**src/rtl/dsp_mac_pe.sv**
```systemverilog
// dsp_mac_pe: pipelined MAC processing element for the systolic array.
// Three register stages (operand capture, product, add/accumulate) behind a
// valid/ready handshake. Output back-pressure freezes the whole pipe.
// Ops: ADD, MUL, MAC (first/last framed accumulation into an internal acc).
// Optional build macro DSP_MAC_PE_SAT_EN: clamp to the ACCUM_BIT range
// instead of wrapping; a clamped accumulator holds until the next first=1.
module dsp_mac_pe #(
    parameter int ACT_BIT    = 8,
    parameter int WEIGHT_BIT = 8,
    parameter int ACCUM_BIT  = 32,
    parameter int SIGNED     = 0
) (
    input  logic                  clk,
    input  logic                  rst_n,
    input  logic                  in_valid,
    output logic                  in_ready,
    input  logic [1:0]            op,
    input  logic                  first,
    input  logic                  last,
    input  logic [ACT_BIT-1:0]    act,
    input  logic [WEIGHT_BIT-1:0] wgt,
    input  logic [ACCUM_BIT-1:0]  addend,
    output logic                  out_valid,
    input  logic                  out_ready,
    output logic [ACCUM_BIT-1:0]  out_data,
    output logic                  out_ovf,
    output logic                  busy
);

    localparam int         PW     = ACT_BIT + WEIGHT_BIT;
    localparam int         MSB    = ACCUM_BIT - 1;
    localparam bit         SGN    = (SIGNED != 0);
    localparam logic [1:0] OP_MUL = 2'b01;
    localparam logic [1:0] OP_MAC = 2'b10;
`ifdef DSP_MAC_PE_SAT_EN
    localparam logic [ACCUM_BIT-1:0] U_MAX = '1;
    localparam logic [ACCUM_BIT-1:0] S_MAX = {1'b0, {(ACCUM_BIT-1){1'b1}}};
    localparam logic [ACCUM_BIT-1:0] S_MIN = {1'b1, {(ACCUM_BIT-1){1'b0}}};
`endif

    typedef struct packed {
        logic [1:0]            op;
        logic                  first;
        logic                  last;
        logic [ACT_BIT-1:0]    act;
        logic [WEIGHT_BIT-1:0] wgt;
        logic [ACCUM_BIT-1:0]  addend;
    } s1_t;

    typedef struct packed {
        logic [1:0]           op;
        logic                 first;
        logic                 last;
        logic [ACCUM_BIT-1:0] act_x;
        logic [ACCUM_BIT-1:0] addend;
        logic [ACCUM_BIT-1:0] prod;
    } s2_t;

    // vld_pipe[1] = S1 holds a beat, vld_pipe[2] = S2 holds a beat
    logic [2:1]           vld_pipe_d, vld_pipe_q;
    s1_t                  s1_d, s1_q;
    s2_t                  s2_d, s2_q;
    logic                 out_vld_d, out_vld_q;
    logic [ACCUM_BIT-1:0] out_data_d, out_data_q;
    logic                 out_ovf_d, out_ovf_q;
    logic [ACCUM_BIT-1:0] acc_d, acc_q;
    logic                 acc_ovf_d, acc_ovf_q;
    logic                 seq_open_d, seq_open_q;

    logic                 adv, in_fire;
    logic [PW-1:0]        act_w, wgt_w, prod_w;
    logic                 is_mac, is_mul;
    logic [ACCUM_BIT-1:0] op_a, op_b, sum, res;
    logic [ACCUM_BIT:0]   sum_w;
    logic                 ovf, mac_ovf;

    // a held output stalls every stage, so nothing can be lost or duplicated
    assign adv       = !(out_vld_q && !out_ready);
    assign in_ready  = adv;
    assign in_fire   = in_valid && adv;
    assign out_valid = out_vld_q;
    assign out_data  = out_data_q;
    assign out_ovf   = out_ovf_q;
    assign busy      = (|vld_pipe_q) || out_vld_q || seq_open_q;

    // S1 capture and S2 product; the narrow PW-wide multiply maps onto the DSP
    always_comb begin
        vld_pipe_d = vld_pipe_q;
        s1_d       = s1_q;
        s2_d       = s2_q;
        act_w      = {{WEIGHT_BIT{SGN & s1_q.act[ACT_BIT-1]}}, s1_q.act};
        wgt_w      = {{ACT_BIT{SGN & s1_q.wgt[WEIGHT_BIT-1]}}, s1_q.wgt};
        prod_w     = act_w * wgt_w;
        if (adv) begin
            vld_pipe_d = {vld_pipe_q[1], in_fire};
            if (in_fire) begin
                s1_d = '{op: op, first: first, last: last, act: act, wgt: wgt, addend: addend};
            end
            if (vld_pipe_q[1]) begin
                s2_d.op     = s1_q.op;
                s2_d.first  = s1_q.first;
                s2_d.last   = s1_q.last;
                s2_d.addend = s1_q.addend;
                s2_d.act_x  = {{(ACCUM_BIT-ACT_BIT){SGN & s1_q.act[ACT_BIT-1]}}, s1_q.act};
                s2_d.prod   = {{(ACCUM_BIT-PW){SGN & prod_w[PW-1]}}, prod_w};
            end
        end
    end

    // S3: one shared adder serves ADD, MUL (0 + prod) and MAC (base + prod)
    always_comb begin
        is_mac     = (s2_q.op == OP_MAC);
        is_mul     = (s2_q.op == OP_MUL);
        op_a       = is_mul ? '0 : (is_mac ? (s2_q.first ? s2_q.addend : acc_q) : s2_q.addend);
        op_b       = (is_mul || is_mac) ? s2_q.prod : s2_q.act_x;
        sum_w      = {1'b0, op_a} + {1'b0, op_b};
        sum        = sum_w[ACCUM_BIT-1:0];
        ovf        = SGN ? ((op_a[MSB] == op_b[MSB]) && (sum[MSB] != op_a[MSB])) : sum_w[ACCUM_BIT];
        mac_ovf    = (s2_q.first ? 1'b0 : acc_ovf_q) | ovf;
        res        = sum;
`ifdef DSP_MAC_PE_SAT_EN
        if (ovf) res = SGN ? (op_a[MSB] ? S_MIN : S_MAX) : U_MAX;
        // a clamped accumulator stays pinned until the sequence restarts
        if (is_mac && !s2_q.first && acc_ovf_q) res = acc_q;
`endif
        out_vld_d  = out_vld_q;
        out_data_d = out_data_q;
        out_ovf_d  = out_ovf_q;
        acc_d      = acc_q;
        acc_ovf_d  = acc_ovf_q;
        seq_open_d = seq_open_q;
        if (adv) begin
            out_vld_d = vld_pipe_q[2] && (!is_mac || s2_q.last);
            if (vld_pipe_q[2]) begin
                if (is_mac) begin
                    acc_d      = res;
                    acc_ovf_d  = mac_ovf;
                    seq_open_d = !s2_q.last;
                end
                if (!is_mac || s2_q.last) begin
                    out_data_d = res;
                    out_ovf_d  = is_mac ? mac_ovf : ovf;
                end
            end
        end
    end

    // state registers; reset abandons anything in flight
    always_ff @(posedge clk or negedge rst_n) begin
        if (!rst_n) begin
            vld_pipe_q <= '0;
            s1_q       <= '0;
            s2_q       <= '0;
            out_vld_q  <= 1'b0;
            out_data_q <= '0;
            out_ovf_q  <= 1'b0;
            acc_q      <= '0;
            acc_ovf_q  <= 1'b0;
            seq_open_q <= 1'b0;
        end else begin
            vld_pipe_q <= vld_pipe_d;
            s1_q       <= s1_d;
            s2_q       <= s2_d;
            out_vld_q  <= out_vld_d;
            out_data_q <= out_data_d;
            out_ovf_q  <= out_ovf_d;
            acc_q      <= acc_d;
            acc_ovf_q  <= acc_ovf_d;
            seq_open_q <= seq_open_d;
        end
    end

endmodule

```
**config.mk**
```make
export PLATFORM = asap7
export DESIGN_NAME = dsp_mac_pe
export DESIGN_NICKNAME = d
export VERILOG_FILES = /design/src/rtl/dsp_mac_pe.sv
export SDC_FILE = /design/constraint.sdc
export NUM_CORES = 1
export LEC_CHECK = 0
export BUFFER_PORTS_ARGS = -buffer_cell BUFx2_ASAP7_75t_R
export CORE_MARGIN = 0.75
export CORE_UTILIZATION = 36
export CORNER = TC
export DETAILED_ROUTE_END_ITERATION = 12
export HOLD_SLACK_MARGIN = 12.0
export SETUP_SLACK_MARGIN = 15.0
export SKIP_LAST_GASP = 1
export SLEW_MARGIN = 5
export SYNTH_ARGS = -nofsm -noshare
export SYNTH_HDL_FRONTEND = slang
export SYNTH_SLANG_ARGS = --single-unit
export TNS_END_PERCENT = 50
```
**constraint.sdc**
```tcl
# times in ps, capacitances in fF
create_clock -name clk -period 1890 [get_ports clk]
set_input_delay 94.5 -clock clk [delete_from_list [all_inputs] [get_ports clk]]
set_output_delay 94.5 -clock clk [all_outputs]
set_load 3 [all_outputs]
```
==> results.cfg, run 1 <==
[run_status]
run_status = complete, no violations

[worst_setup_path]
critPathKind = reg2reg
worstPathRequired_ps = 1950
critical_path_arrival_ps = 843
setup.worst_path.end = s2_q[14]$_DFFE_PN0P_
cp-start-kind = flop
ff2ff_setup_slack_ps = 1107
timing.rr.start = act_w[0]$_DFFE_PN0P_
worst_r2r_path_depth = 20
r2r-end = s2_q[14]$_DFFE_PN0P_
crit_path_start = act_w[0]$_DFFE_PN0P_
end_kind = flop
worstPathMaxFanout = 13

[final_layout]
area_delta_synth_final_pct = 11.4
layout-drive-gt1-share = 0.297
n_fill_cell = 2504
layout_common_cells = DFFASRHQNx1_ASAP7_75t_R, TIEHIx1_ASAP7_75t_R, NOR2x1_ASAP7_75t_R
n_diodes = 0
final_util = 0.407
layout_net_count = 1627
multiInputGateArea_um2 = 104
final-instance-count-excl-fill = 1713
final_instance_area_um2 = 207
area.sequential_um2 = 69.0

[logic_synthesis]
yosysWarnings = 1
synth_area_um2 = 186
syn-mean-instance-area_um2 = 0.140
yosysTopAreaCellShare = 0.371
netlist_instances = 1324
ys_seq_area_frac = 0.371
number_of_distinct_library_cells_after_synthesis = 48
synthTopCellsByArea = DFFASRHQNx1_ASAP7_75t_R, NOR2x1_ASAP7_75t_R, AO21x1_ASAP7_75t_R
yosysTopAreaCell = DFFASRHQNx1_ASAP7_75t_R
synth_seq_cells = 182

[die]
die_area_um2 = 587
top_ports = 92
fp.coreArea_um2 = 508
row_count = 83
chip_height_um = 24.2
dieWidth_um = 24.2
effective_utilization_at_floorplan = 0.366

[clock_tree]
cts_root_buf = BUFx8_ASAP7_75t_R
hold_buffers = 0
clock_tree_from_tritoncts = done
cts_num_sinks = 182
cts-htree-levels = 4
postcts_setup_bufs = 0
clk_latency_ps = 87
post_cts.resized_instances = 0
clock_buffer_count_from_cts = 17
clock_path_buffers = 2
clock_pin_transition_on_the_worst_setup_and_hold_timing_paths_ps = 15

[place]
gp_routability_congestion = 0.561
dp.final_hpwl_um = 2740
buffer_ports.inserted = 91
total_placed_instance_area_um2 = 199
post-place-cells = 1683

[detailed_routing]
detailroute.via_count = 12200
post_drt_via_cell_ratio = 7.12
drt_wl_total_um = 3800
ant_nets = 0
drt_first_iter_violations = 258
drt-pass1-iter-count = 4
detail_route.wl_per_cell_um = 2.22
drc_errors = 0

[timing]
rsz0062_at_grt = false
post_route_fraction_of_the_period_consumed_by_the_critical_path = 0.414
timing.fmax_mhz = 1280
final-setup-viol-count = 0
setup_tns_ps = 0
fin_skew_ps = 12.1
timing.slew.headroom = 0.162
finalHoldViolations = 0
worst_pin_slew_ps = 268
post-route-min-period_ps = 783
final-max-slew-violation-count = 0

[grt]
global_route_wire_length_before_repair_um = 6050
via_count_of_the_first_global_routing_pass = 11400
grtUsageTotal = 0.0811
grt_start_max_net_pins = 115
overflow = 0

[worst_hold_path]
hp-class = in2async

[flow_run]
maxCapViolCount = 0
[critical path, stage by stage (launching register included)]
cell and delay (ps):
DFFASRHQNx1_ASAP7_75t_R 104, OR2x2_ASAP7_75t_R 48, OR3x1_ASAP7_75t_R 31, INVx1_ASAP7_75t_R 15, FAx1_ASAP7_75t_R 68, XOR2x2_ASAP7_75t_R 50
FAx1_ASAP7_75t_R 40, INVx1_ASAP7_75t_R 21, FAx1_ASAP7_75t_R 29, INVx1_ASAP7_75t_R 21, FAx1_ASAP7_75t_R 27, MAJx2_ASAP7_75t_R 38
MAJx2_ASAP7_75t_R 31, MAJx2_ASAP7_75t_R 30, MAJx2_ASAP7_75t_R 35, MAJx2_ASAP7_75t_R 30, OA222x2_ASAP7_75t_R 33, MAJx2_ASAP7_75t_R 30
OA21x2_ASAP7_75t_R 24, XOR2x2_ASAP7_75t_R 32, OA21x2_ASAP7_75t_R 20
[layer usage]
| metal | part of all wire | routed length [um] | global-route usage |
|---|---|---|---|
| M7 | 0 | 0 | 0 |
| M6 | 0 | 0 | 0 |
| M5 | 0.023 | 89 | 0.0196 |
| M4 | 0.068 | 259 | 0.0218 |
| M3 | 0.50 | 1910 | 0.163 |
| M2 | 0.41 | 1540 | 0.192 |
[synthesized netlist by cell type, drive strengths merged]
cell and number:
DFFASRHQN 182, NOR2 160, INV 121, AO21 111, BUF 89, NAND2 86, AND2 79, AOI21 51
OA21 51, XNOR2 44, OR3 39, FA 35, OR2 35, AND3 34, XOR2 29, MAJ 28
AO221 21, OA211 21, OA31 16, AO31 11, OAI21 10, AND4 9, AO32 8, OAI22 8
OR4 8, AOI211 7, AOI22 7, AO22 5, AOI221 4, OA22 4, AO211 3, AO222 2
NOR3 2, AO33 1, OA222 1, OR5 1, TIEHI 1
[worst min-delay path by stage]
stage | depth (start not counted) | from | slack, ps | end
after floorplan | 1 | acc_q[19]$_DFFE_PN0P_ | 54 | acc_q[19]$_DFFE_PN0P_
after global placement | 1 | acc_q[19]$_DFFE_PN0P_ | 56 | acc_q[19]$_DFFE_PN0P_
after detailed placement | 1 | acc_q[19]$_DFFE_PN0P_ | 57 | acc_q[19]$_DFFE_PN0P_
after CTS | 2 | addend[31] | 26 | s1_q[31]$_DFFE_PN0P_
after global routing | 1 | rst_n | 16 | out_data[11]$_DFFE_PN0P_
final | 1 | rst_n | 22 | out_data[12]$_DFFE_PN0P_
[registers in the layout, summed over array words and instances (netlist names)]
register,cells
acc_q,32
vld_pipe_q,2
act_w,8
s1_q,44
s2_q,60
out_valid,1
out_data,32
seq_open_q,1
acc_ovf_q,1
out_ovf,1
[through the flow]
step | worst slack (ps) | hold WS (ps)
finish | 1107 | 21.7
global route | 1075 | 15.9
CTS | 1102 | 26.1
detailed placement | 1111 | 57.3
global placement | 1118 | 55.8
floorplan | 1169 | 54.4
[area by class of cell]
cell class | count | share of cell area
multi-input combinational | 931 | 0.503
clock buffer | 18 | 0.0266
clock inverter | 12 | 0.0125
tap | 166 | 0.0234
timing repair buffer | 101 | 0.0370
sequential | 182 | 0.333
inverter | 121 | 0.0258
tie | 182 | 0.0384
[cell families after synthesis]
logic type,count (synthesis),synth area share
compound gates,342,0.223
fa+ha+maj,63,0.0582
other cells,1,0.000235
buf+inv,210,0.0679
simple gates,453,0.216
flops,182,0.371
xor+xnor,73,0.0632
Power of run 1 is left out: the tool's default activity adds up to more than one toggle a clock period on the data nets, which glitch-free logic cannot reach.
==> run 2, diff against run 1 <==
==> constraint.sdc (replaced) <==
# times in ps, capacitances in fF
create_clock -name clk -period 688 [get_ports clk]
set_input_delay 34.4 -clock clk [delete_from_list [all_inputs] [get_ports clk]]
set_output_delay 34.4 -clock clk [all_outputs]
set_load 3 [all_outputs]
==> results.cfg, run 2 (synthesis results as in run 1) <==
[run_status]
run_status = finished, violations left
failed_checks = setup timing

[timing]
fin_skew_ps = 18.7
post-route-min-period_ps = 695
rsz0062_at_grt = true
fin_ws_ps = -7.00
worst_pin_slew_ps = 253
finalHoldViolations = 0
final-setup-viol-count = 1
post_route_fraction_of_the_period_consumed_by_the_critical_path = 1.01
timing.slew.headroom = 0.209
final-max-slew-violation-count = 0
timing.fmax_mhz = 1440

[worst_setup_path]
critical_path_arrival_ps = 754
worstPathMaxFanout = 4
timing.rr.start = act_w[0]$_DFFE_PN0P_
critPathKind = reg2reg
worstPathRequired_ps = 747
crit_path_start = act_w[0]$_DFFE_PN0P_
ff2ff_setup_slack_ps = -7
r2r-end = s2_q[14]$_DFFE_PN0P_
worst_r2r_path_depth = 20
cp-start-kind = flop
end_kind = flop

[die]
effective_utilization_at_floorplan = 0.366
dieWidth_um = 24.2
chip_height_um = 24.2
fp.coreArea_um2 = 508
row_count = 83
die_area_um2 = 587
top_ports = 92

[final_layout]
largest_register_ff_count = 60
max_flop_register = s2_q
layout_common_cells = BUFx2_ASAP7_75t_R, DFFASRHQNx1_ASAP7_75t_R, TIEHIx1_ASAP7_75t_R
layout-drive-gt1-share = 0.394
n_diodes = 0
layout_net_count = 1864
final_common_cell = BUFx2_ASAP7_75t_R
largestRegisters = s2_q: 60 flops, s1_q: 44 flops
area_delta_synth_final_pct = 22.3

[clock_tree]
cts_num_sinks = 182
clock_pin_transition_on_the_worst_setup_and_hold_timing_paths_ps = 17
clock_path_buffers = 2
cts-htree-levels = 4
cts_root_buf = BUFx8_ASAP7_75t_R
clk_latency_ps = 93
clock_tree_from_tritoncts = done
clock_buffer_count_from_cts = 17

[detailed_routing]
drc_errors = 0
drt_wl_total_um = 3910
ant_nets = 0
detail_route.wl_per_cell_um = 2.00
drt_first_iter_violations = 372
post_drt_via_cell_ratio = 6.79
drt-pass1-iter-count = 4
detailroute.via_count = 13200

[grt]
grt.m2_usage = 0.197
grt_start_max_net_pins = 106
grt_use_m3 = 0.170
global_route_wire_length_before_repair_um = 6260
via_count_of_the_first_global_routing_pass = 12300
overflow = 0
busiest_layer = M2
global_route.usage.m4 = 0.0185
grtUsageTotal = 0.0832

[place]
preCtsSetupSlack_ps = -18.0
dp.final_hpwl_um = 2840
buffer_ports.inserted = 91
gp_routability_congestion = 0.573

[flow_run]
maxCapViolCount = 0

[worst_hold_path]
hp-class = in2async
run 2: changes by cell type in the layout (fill, tap and decap cells not counted), sizes merged:
cell,before,now
BUF,119,356
INV,127,129
run 2: how the worst max path moves through the flow:
stage,end,slack (ps),cells after the start
6_report,s2_q[14]$_DFFE_PN0P_,-7,20
3_5_place_dp,s2_q[14]$_DFFE_PN0P_,-18,18
4_1_cts,s2_q[14]$_DFFE_PN0P_,-0.7,20
5_1_grt,s2_q[14]$_DFFE_PN0P_,-31,19
2_1_floorplan,s2_q[14]$_DFFE_PN0P_,-18,21
3_3_place_gp,s2_q[14]$_DFFE_PN0P_,-8,19
run 2: what timing repair did:
| action | CTS | global route |
|---|---|---|
| hold buffers | 162 | 1 |
| endpoints found under the hold margin | 135 | 1 |
| gates cloned | 0 | 0 |
| setup endpoints to repair | 4 | 4 |
| setup buffers | 9 | 22 |
| pin swaps | 18 | 24 |
run 2: final cells by class:
| cell class | instances | area [um2] |
|---|---|---|
| fillers | 2506 | 281 |
| multi-input cells | 931 | 104 |
| flip-flops and latches | 182 | 69.0 |
| repair buffers | 338 | 27.2 |
| tie cells | 182 | 7.96 |
| clock buffers | 18 | 5.48 |
| inverters | 121 | 5.37 |
| well taps | 166 | 4.84 |
| clock inverters | 14 | 2.89 |
run 2: stage by stage:
step                 util  cells  TNS (ps)  hold slack (ps)  area (um2)
floorplan               -   1505     -25.1             13.2         194
global route        0.447   1952     -48.1             13.5         227
CTS                 0.442   1928    -0.685             14.3         225
detailed placement  0.400   1726     -32.1             57.7         203
global placement    0.399   1724     -9.99             55.9         203
finish              0.447   1952     -7.00             13.6         227
run 2: worst max-delay path, stage by stage (launching register included):
cell and delay, ps:
DFFASRHQNx1_ASAP7_75t_R 67, OR2x6_ASAP7_75t_R 32, OR3x1_ASAP7_75t_R 30, INVx2_ASAP7_75t_R 11, FAx1_ASAP7_75t_R 60, XOR2x2_ASAP7_75t_R 43, FAx1_ASAP7_75t_R 48, INVx1_ASAP7_75t_R 18
FAx1_ASAP7_75t_R 23, INVx1_ASAP7_75t_R 20, FAx1_ASAP7_75t_R 26, MAJx2_ASAP7_75t_R 35, MAJx2_ASAP7_75t_R 30, MAJx2_ASAP7_75t_R 29, MAJx2_ASAP7_75t_R 33, MAJx2_ASAP7_75t_R 29
OA222x2_ASAP7_75t_R 31, MAJx2_ASAP7_75t_R 28, OA21x2_ASAP7_75t_R 24, XOR2x2_ASAP7_75t_R 32, OA21x2_ASAP7_75t_R 20
run 2: per-layer routing:
metal	share of wire	routed length, um	up-vias
M6	0	0	0
M1	-	-	5059
M7	0	0	-
M4	0.060	234	78
M5	0.019	75	0
M3	0.51	2010	523
M2	0.41	1590	7587
Power of run 2 is left out for the same reason.
==> run 3, diff against run 2 <==
--- a/config.mk
+++ b/config.mk
@@ -6,7 +6,6 @@
 export NUM_CORES = 1
 export LEC_CHECK = 0
 export BUFFER_PORTS_ARGS = -buffer_cell BUFx2_ASAP7_75t_R
-export CORE_MARGIN = 0.75
 export CORE_UTILIZATION = 36
 export CORNER = TC
 export DETAILED_ROUTE_END_ITERATION = 12
==> results.cfg, run 3 (synthesis results as in run 1) <==
[run_status]
run_status = complete, no violations

[clock_tree]
cts_num_sinks = 182
cts_root_buf = BUFx8_ASAP7_75t_R
clk_latency_ps = 89
clock_tree_from_tritoncts = done
clock_buffer_count_from_cts = 17
cts-htree-levels = 4
clock_path_buffers = 2
clock_pin_transition_on_the_worst_setup_and_hold_timing_paths_ps = 15

[worst_setup_path]
cell_repeated_most_along_the_worst_path = MAJx2_ASAP7_75t_R
worstPathMaxFanout = 4
cp-start-kind = flop
critPathKind = reg2reg
worst_r2r_path_depth = 22
critical_path_arrival_ps = 747
worstPathRequired_ps = 747
end_kind = flop
slowest_stage = FAx1_ASAP7_75t_R
cpPeakStageDelay_ps = 69
worstPathCellList = BUFx3, OR2x6, OR3x1, INVx1, FAx1, BUFx3, BUFx3, BUFx3, NOR2x1, FAx1, INVx1, FAx1, MAJx2, MAJx2, MAJx2, MAJx2, MAJx2, OA222x2, MAJx2, OA21x2, XOR2x2, OA21x2

[grt]
grtUsageTotal = 0.0794
global_route_wire_length_before_repair_um = 6240
grt_start_max_net_pins = 90
overflow = 0
via_count_of_the_first_global_routing_pass = 12200

[place]
dp.final_hpwl_um = 2860
gp_routability_congestion = 0.590
preCtsSetupSlack_ps = -17.8
total_placed_instance_area_um2 = 203
buffer_ports.inserted = 91

[die]
chip_height_um = 24.7
effective_utilization_at_floorplan = 0.366
dieWidth_um = 24.7
top_ports = 92
die_area_um2 = 611
row_count = 83
fp.coreArea_um2 = 508

[final_layout]
area_delta_synth_final_pct = 20.7
max_flop_register = s2_q
layout_net_count = 1851
final_common_cell = BUFx2_ASAP7_75t_R
n_diodes = 0
layout-drive-gt1-share = 0.388
n_fill_cell = 2552
largest_register_ff_count = 60
layout_common_cells = BUFx2_ASAP7_75t_R, DFFASRHQNx1_ASAP7_75t_R, TIEHIx1_ASAP7_75t_R
largestRegisters = s2_q: 60 flops, s1_q: 44 flops
final_instance_area_um2 = 224

[timing]
post_route_fraction_of_the_period_consumed_by_the_critical_path = 0.999
fin_skew_ps = 13.1
rsz0062_at_grt = true
timing.fmax_mhz = 1450
timing.slew.headroom = 0.227
fin_hold_ws_ps = 17.4
fin_ws_ps = 0.441
worst_pin_slew_ps = 247
final-max-slew-violation-count = 0
final-setup-viol-count = 0
setup_tns_ps = 0
post-route-min-period_ps = 688
finalHoldViolations = 0

[worst_hold_path]
hp-class = in2async

[detailed_routing]
post_drt_via_cell_ratio = 6.79
detail_route.wl_per_cell_um = 2.03
drt-pass1-iter-count = 4
drc_errors = 0
detailroute.via_count = 13200
drt_first_iter_violations = 338
ant_nets = 0
drt_wl_total_um = 3930

[flow_run]
maxCapViolCount = 0
[run 3: changes by cell type in the layout (fill, tap and decap cells not counted), moves of 3 or more]
cell	previous run	this run
INVx5_ASAP7_75t_R	3	0
BUFx6f_ASAP7_75t_R	10	4
BUFx3_ASAP7_75t_R	71	66
CKINVDCx8_ASAP7_75t_R	3	0
INVx3_ASAP7_75t_R	1	5
[run 3: layout make-up]
type	count	area, um2	share of cell area
multi-input cells	931	104	0.466
flip-flops and latches	182	69.0	0.308
clock inverters	13	2.03	0.00904
inverters	121	5.35	0.0239
clock buffers	18	5.51	0.0246
well taps	166	4.84	0.0216
repair buffers	325	25.2	0.112
tie cells	182	7.96	0.0355
[run 3: per-layer routing]
layer	wire, um	global-route usage
M4	253	0.0204
M6	0	0
M3	1960	0.160
M7	0	0
M5	113	0.0208
M2	1600	0.186
[run 3: metrics by stage]
step,instances,util
final,1938,0.441
after global routing,1938,0.441
after CTS,1926,0.439
after detailed placement,1728,0.400
after global placement,1728,0.400
after floorplan,1505,-
[run 3: path summary, 6_finish.rpt]
path	start	end	slack [ps]
min in group clk	addend[9]	s1_q[9]$_DFFE_PN0P_	21
hold / removal	rst_n	s1_q[4]$_DFFE_PN0P_	17
setup / recovery	s1_q[34]$_DFFE_PN0P_	s2_q[14]$_DFFE_PN0P_	0.4
hold reg to reg	acc_q[19]$_DFFE_PN0P_	acc_q[19]$_DFFE_PN0P_	57
max in group asynchronous	rst_n	s1_q[1]$_DFFE_PN0P_	527
setup reg to reg	s1_q[34]$_DFFE_PN0P_	s2_q[14]$_DFFE_PN0P_	0.4
[run 3: what timing repair did]
action | 4_1_cts | 5_1_grt
pin swaps | 15 | 17
endpoints found under the setup margin | 4 | 4
gates resized for setup | 2 | 3
setup buffers | 5 | 12
endpoints found under the hold margin | 147 | 0
hold buffers | 162 | 0
[run 3: worst max-delay path: cells and delay by family (launching register included)]
family                     cells  cell delay [ps]
AOI/OAI and AO/OA              3               74
xor gates and xnor gates       1               31
adders and majority gates      9              313
buffers and inverters          6              119
DFF                            1               61
and+or+nand+nor                3               65
Power of run 3 is left out for the same reason.
